File: src/rtl/fifo_uart_tx.sv
// fifo_uart_tx
//   Drains bytes from an 8-bit synchronous FIFO (rd/empty/datao interface with
//   registered datao) and serialises each one onto an asynchronous-serial line:
//   1 start bit, 8 data bits LSB first, optional even-parity bit, 1 stop bit.
//   Single clock domain, asynchronous active-high reset.
//
//   Build option: define PARITY_EN to insert an even-parity bit between the
//   last data bit and the stop bit (11-bit frames instead of 10).
//
// Parameters
//   CLKS_PER_BIT  clock cycles per serial bit (2..255)
//   DATA_W        FIFO data width (fixed at 8)
//
// Ports
//   clk        system clock, rising-edge active
//   res        asynchronous active-high reset
//   tx_en      permits new FIFO fetches; a frame in progress always completes
//   empty      FIFO empty flag, sampled only while idle
//   fifo_data  FIFO datao, valid the cycle after rd is sampled
//   rd         FIFO read strobe, registered one-cycle pulse
//   txd        serial output, registered, idle high
//   busy       high whenever the transmitter is not idle
//   frame_cnt  completed-frame counter, wraps 255 -> 0
module fifo_uart_tx #(
  parameter int unsigned CLKS_PER_BIT = 4,
  parameter int unsigned DATA_W       = 8
) (
  input  logic              clk,
  input  logic              res,
  input  logic              tx_en,
  input  logic              empty,
  input  logic [DATA_W-1:0] fifo_data,
  output logic              rd,
  output logic              txd,
  output logic              busy,
  output logic [7:0]        frame_cnt
);

  localparam int unsigned BAUD_W = (CLKS_PER_BIT < 2) ? 1 : $clog2(CLKS_PER_BIT);
  localparam logic [BAUD_W-1:0] BAUD_LAST = BAUD_W'(CLKS_PER_BIT - 1);

  typedef enum logic [2:0] {
    S_IDLE,
    S_REQ,
    S_WAIT,
    S_START,
    S_DATA,
`ifdef PARITY_EN
    S_PAR,
`endif
    S_STOP
  } state_t;

  state_t              r_state;
  logic [BAUD_W-1:0]   r_baud;
  logic [2:0]          r_bit_idx;
  logic [DATA_W-1:0]   r_shift;
  logic                r_txd;
  logic                r_rd;
  logic [7:0]          r_frame_cnt;
`ifdef PARITY_EN
  logic                r_parity;
  logic                w_parity_nxt;
`endif

  state_t              w_state_nxt;
  logic [BAUD_W-1:0]   w_baud_nxt;
  logic [2:0]          w_bit_idx_nxt;
  logic [DATA_W-1:0]   w_shift_nxt;
  logic                w_txd_nxt;
  logic                w_rd_nxt;
  logic [7:0]          w_frame_cnt_nxt;
  logic                w_bit_end;

  assign w_bit_end = (r_baud == BAUD_LAST);

  always_ff @(posedge clk or posedge res) begin
    if (res) begin
      r_state     <= S_IDLE;
      r_baud      <= '0;
      r_bit_idx   <= '0;
      r_shift     <= '0;
      r_txd       <= 1'b1;
      r_rd        <= 1'b0;
      r_frame_cnt <= '0;
`ifdef PARITY_EN
      r_parity    <= 1'b0;
`endif
    end else begin
      r_state     <= w_state_nxt;
      r_baud      <= w_baud_nxt;
      r_bit_idx   <= w_bit_idx_nxt;
      r_shift     <= w_shift_nxt;
      r_txd       <= w_txd_nxt;
      r_rd        <= w_rd_nxt;
      r_frame_cnt <= w_frame_cnt_nxt;
`ifdef PARITY_EN
      r_parity    <= w_parity_nxt;
`endif
    end
  end

  // txd is registered: each branch computes the line level for the NEXT cycle,
  // so every bit boundary preloads the following bit onto the output.
  always_comb begin
    w_state_nxt     = r_state;
    w_baud_nxt      = r_baud;
    w_bit_idx_nxt   = r_bit_idx;
    w_shift_nxt     = r_shift;
    w_txd_nxt       = r_txd;
    w_rd_nxt        = 1'b0;
    w_frame_cnt_nxt = r_frame_cnt;
`ifdef PARITY_EN
    w_parity_nxt    = r_parity;
`endif

    case (r_state)
      S_IDLE: begin
        w_txd_nxt  = 1'b1;
        w_baud_nxt = '0;
        if (tx_en && !empty) begin
          w_state_nxt = S_REQ;
          w_rd_nxt    = 1'b1;
        end
      end

      // FIFO samples rd at the edge ending this cycle; datao is valid in WAIT.
      S_REQ: begin
        w_state_nxt = S_WAIT;
      end

      S_WAIT: begin
        w_shift_nxt   = fifo_data;
`ifdef PARITY_EN
        w_parity_nxt  = ^fifo_data;
`endif
        w_bit_idx_nxt = '0;
        w_baud_nxt    = '0;
        w_txd_nxt     = 1'b0;
        w_state_nxt   = S_START;
      end

      S_START: begin
        if (w_bit_end) begin
          w_baud_nxt  = '0;
          w_txd_nxt   = r_shift[0];
          w_state_nxt = S_DATA;
        end else begin
          w_baud_nxt = r_baud + 1'b1;
        end
      end

      S_DATA: begin
        if (w_bit_end) begin
          w_baud_nxt  = '0;
          w_shift_nxt = {1'b0, r_shift[DATA_W-1:1]};
          if (r_bit_idx == 3'd7) begin
`ifdef PARITY_EN
            w_txd_nxt   = r_parity;
            w_state_nxt = S_PAR;
`else
            w_txd_nxt   = 1'b1;
            w_state_nxt = S_STOP;
`endif
          end else begin
            w_bit_idx_nxt = r_bit_idx + 3'd1;
            w_txd_nxt     = r_shift[1];
          end
        end else begin
          w_baud_nxt = r_baud + 1'b1;
        end
      end

`ifdef PARITY_EN
      S_PAR: begin
        if (w_bit_end) begin
          w_baud_nxt  = '0;
          w_txd_nxt   = 1'b1;
          w_state_nxt = S_STOP;
        end else begin
          w_baud_nxt = r_baud + 1'b1;
        end
      end
`endif

      S_STOP: begin
        if (w_bit_end) begin
          w_baud_nxt      = '0;
          w_txd_nxt       = 1'b1;
          w_frame_cnt_nxt = r_frame_cnt + 8'd1;
          w_state_nxt     = S_IDLE;
        end else begin
          w_baud_nxt = r_baud + 1'b1;
        end
      end

      default: begin
        w_txd_nxt   = 1'b1;
        w_state_nxt = S_IDLE;
      end
    endcase
  end

  assign rd        = r_rd;
  assign txd       = r_txd;
  assign busy      = (r_state != S_IDLE);
  assign frame_cnt = r_frame_cnt;

endmodule

File: config.mk
export PLATFORM = ihp-sg13g2
export DESIGN_NAME = fifo_uart_tx
export DESIGN_NICKNAME = d
export VERILOG_FILES = /design/src/rtl/fifo_uart_tx.sv
export SDC_FILE = /design/constraint.sdc
export NUM_CORES = 1
export LEC_CHECK = 0
export BUFFER_PORTS_ARGS = -buffer_cell sg13g2_buf_4
export CAP_MARGIN = 40
export CORE_UTILIZATION = 30
export DETAILED_ROUTE_END_ITERATION = 10
export PLACE_DENSITY = 0.48
export SETUP_SLACK_MARGIN = 0.1
export SLEW_MARGIN = 40
export SYNTH_ARGS = -nofsm -noshare
export SYNTH_HDL_FRONTEND = slang
export SYNTH_SLANG_ARGS = --single-unit
File: constraint.sdc
create_clock -name clk -period 2.25 [get_ports clk]
set_input_delay 0.225 -clock clk [delete_from_list [all_inputs] [get_ports clk]]
set_output_delay 0.225 -clock clk [all_outputs]
set_load 0.02 [all_outputs]
==> impl_metrics.toml <==
[synthesis]
yosys-mux-area-fraction_pct = 10.5
synth_comb_area_leader = "simple AND/OR/NAND/NOR gates"
synth_area_leaders = "dfrbpq_1 53%, mux2_1 11%, xnor2_1 4.8%"
synth-xor-area-share_pct = 5.42
syn_area_um2 = 2410
synth-compound-area-share_pct = 9.18
synth_seq_cells = 26
synth_nets = 142
yosysSeqAreaShare_pct = 52.8
synth_area_leader_cell = "dfrbpq_1"
synthSimpleGateAreaFrac_pct = 17.7
ys_warn_count = 1
avgSynthCellArea_um2 = 18.5
synth_top_area_share_pct = 52.8
synth_cell_types = 28
syn_inst = 130

[power]
power_frac_comb_pct = 19.3
seq_power_share_pct = 65.1
intPower_uw = 915
total_power_mw = 1.17
clkPwrFrac_pct = 15.7
peakVddDrop_uv = 1260
p_per_area_nw_per_um2 = 415
p_sw_uw = 250
p_leak_nw = 324
netSwitchingFraction_pct = 21.4

[worst_setup_path]
crit_path_end_kind = "output pin"
r2r_start = "r_state[1]$_DFFE_PP0P_"
regToRegEndpoint = "r_shift[1]$_DFFE_PP0P_"
crit_top_cell = "buf_1"
crit_fanout = 8
critPathBufInv = 3
cp.arrival_ps = 1050
rrSetupSlack_ps = 1030
cp-start-kind = "flop"
crit_chain = "buf_1 > buf_1 > nand2b_1 > buf_4"
path_class = "flop to output pin"
cp.required_ps = 2030
cp_slowest_cell = "dfrbpq_1"
critPathMaxStageDelay_ps = 260
reg2reg_depth = 4
cp_top_family = "buffers and inverters"

[detailed_routing]
drc = 0
wl_um = 3930
via_per_inst = 6.14
postRouteAntennaNets = 0
drt-wirelength-per-cell_um = 24.4
dr.pass1.iters = 4
dr.first_iter.drc_count = 38
dr_total_vias = 988

[hold_path]
hold_start = "fifo_data[7]"
min_delay_path_depth = 3
min_delay_worst_endpoint = "r_shift[7]$_DFFE_PP0P_"
hold_path.class = "primary input to flop"

[grt]
gr-usage-metal3_pct = 6.26
grt_pass1_vias = 1084
antenna_found_initial = 0
track_usage_pct = 3.80
grt_pass1_wl_um = 6510
gr-usage-metal4_pct = 0
grt_max_degree = 9
use_metal2_pct = 9.29
top_usage_layer = "Metal2"
grt_overflow_total = 0

[placed_design]
finalWeightedCongestion = 0.436
numPortBuffers = 22
dp_slack_ps = 1060
place_hpwl_um = 3090
place_area_um2 = 2720

[timing]
hold_viol_final = 0
clock_skew_ps = 2.66
worst_slew_pin_slew_ps = 245
fmax_ghz = 0.785
setup_tns_ps = 0
finalCriticalPeriod_ps = 1270
rsz0062_at_grt = "no"
fin_ws_ps = 976
setup_viol = 0
slew_violations = 0
slew_headroom_pct = 90.2
fin_crit_sh_pct = 56.6
drv_fanout = 0

[cells_and_area]
nets = 173
syn_to_final_growth_pct = 16.3
n_antenna_cell = 0
final_util_pct = 36.1
final_area_um2 = 2810
drive_above_1_share_pct = 19.3
num-fill-cells = 494

[cts]
cts_buffers = 5
clock_path_buffers = 2
clkTransAtPathRegs_ps = 50
clkLatencyLatePin_ps = 190
cts_hold_buf = 0
cts_setup_buffers = 0
cts.sinks = 26
cts_tree = "built"
cts-resized-gates = 0
cts_root_buf = "buf_4"
cts_max_level = 2

[floorplan]
io_pins = 23
core_um2 = 7760
nWellTaps = 0
initial_core_util_pct = 31.1
die_h_um = 125
dieArea_um2 = 15500
rows = 23
die_x_um = 125

[flow_run]
drv_cap = 0

[outcome]
status = "complete, no violations"
layer usage:
metal / up-vias / wire (um) / share of wire [%]
Metal1: 531 / - / -
Metal2: 442 / 2130 / 54
Metal3: 15 / 1750 / 45
Metal4: 0 / 54 / 1.4
Metal5: - / 0 / 0
flip-flops by register name (all words and copies together) (netlist names):
register / flops
rd: 1
txd: 1
frame_cnt: 8
r_state: 3
r_bit_idx: 3
r_baud: 2
r_shift: 8
stage by stage:
stage	hold WS (ps)	instances
after floorplan	271	130
after global placement	276	154
after detailed placement	277	154
after CTS	198	161
after global routing	204	161
final	203	161
power by group through the flow:
stage / combinational, mW / clock, mW / sequential (mW)
after floorplan: 0.185 / 0 / 0.752
after global placement: 0.222 / 0 / 0.765
after detailed placement: 0.224 / 0 / 0.767
after CTS: 0.226 / 0.189 / 0.758
after global routing: 0.251 / 0.209 / 0.766
final: 0.225 / 0.182 / 0.758
layout by cell type, fill, tap and decap left out, types with 2 or more instances in the layout:
cell / n
mux2_1: 14
nand2_1: 7
nor2_1: 5
nand4_1: 3
nor3_1: 3
and2_1: 5
o21ai_1: 8
buf_1: 8
a22oi_1: 2
inv_1: 9
nor4_1: 3
a21oi_1: 8
nor2b_1: 6
dfrbpq_1: 26
nand3_1: 4
xnor2_1: 8
a21o_1: 2
nand2b_1: 4
buf_4: 27
a221oi_1: 2
cells in the mapped netlist:
| cell | count |
|---|---|
| dfrbpq_1 | 26 |
| mux2_1 | 14 |
| a21oi_1 | 8 |
| o21ai_1 | 8 |
| xnor2_1 | 8 |
| inv_1 | 7 |
| nand2_1 | 7 |
| nor2b_1 | 6 |
| and2_1 | 5 |
| nor2_1 | 5 |
| buf_1 | 4 |
| nand2b_1 | 4 |
| nand3_1 | 4 |
| nand4_1 | 3 |
| nor3_1 | 3 |
| nor4_1 | 3 |
| a21o_1 | 2 |
| a221oi_1 | 2 |
| a22oi_1 | 2 |
| buf_4 | 1 |
| buf_8 | 1 |
| nand2_2 | 1 |
| nand2b_2 | 1 |
| nand3b_1 | 1 |
| nor2_2 | 1 |
| nor3_2 | 1 |
| or2_1 | 1 |
| xor2_1 | 1 |
worst min-delay path: stages:
cell,delay (ps)
buf_4,60
nand3_1,40
o21ai_1,40
worst max path at each step:
stage | from | endpoint | slack [ps] | depth (start not counted)
detailed placement | r_state[1]$_DFFE_PP0P_ | r_shift[6]$_DFFE_PP0P_ | 1060 | 4
finish | r_state[1]$_DFFE_PP0P_ | busy | 980 | 4
floorplan | r_baud[0]$_DFFE_PP0P_ | r_shift[0]$_DFFE_PP0P_ | 1290 | 5
CTS | r_state[0]$_DFFE_PP0P_ | busy | 970 | 4
global placement | r_state[1]$_DFFE_PP0P_ | r_shift[1]$_DFFE_PP0P_ | 1080 | 4
global route | r_state[0]$_DFFE_PP0P_ | busy | 870 | 4
cells by family after synthesis:
| logic type | count (synthesis) |
|---|---|
| AND/OR/NAND/NOR | 46 |
| flip-flops | 26 |
| multiplexers | 14 |
| XOR/XNOR | 9 |
| buffers and inverters | 13 |
| AO/OA/AOI/OAI | 22 |
area by class of cell:
class | instances | area [um2] | area share, %
sequential | 26 | 1270 | 45.4
multi-input combinational | 91 | 1030 | 36.8
timing repair buffer | 30 | 377 | 13.5
clock buffer | 5 | 72.6 | 2.59
inverter | 7 | 38.1 | 1.36
clock inverter | 2 | 10.9 | 0.388
Power figures use the tool's default switching activity.
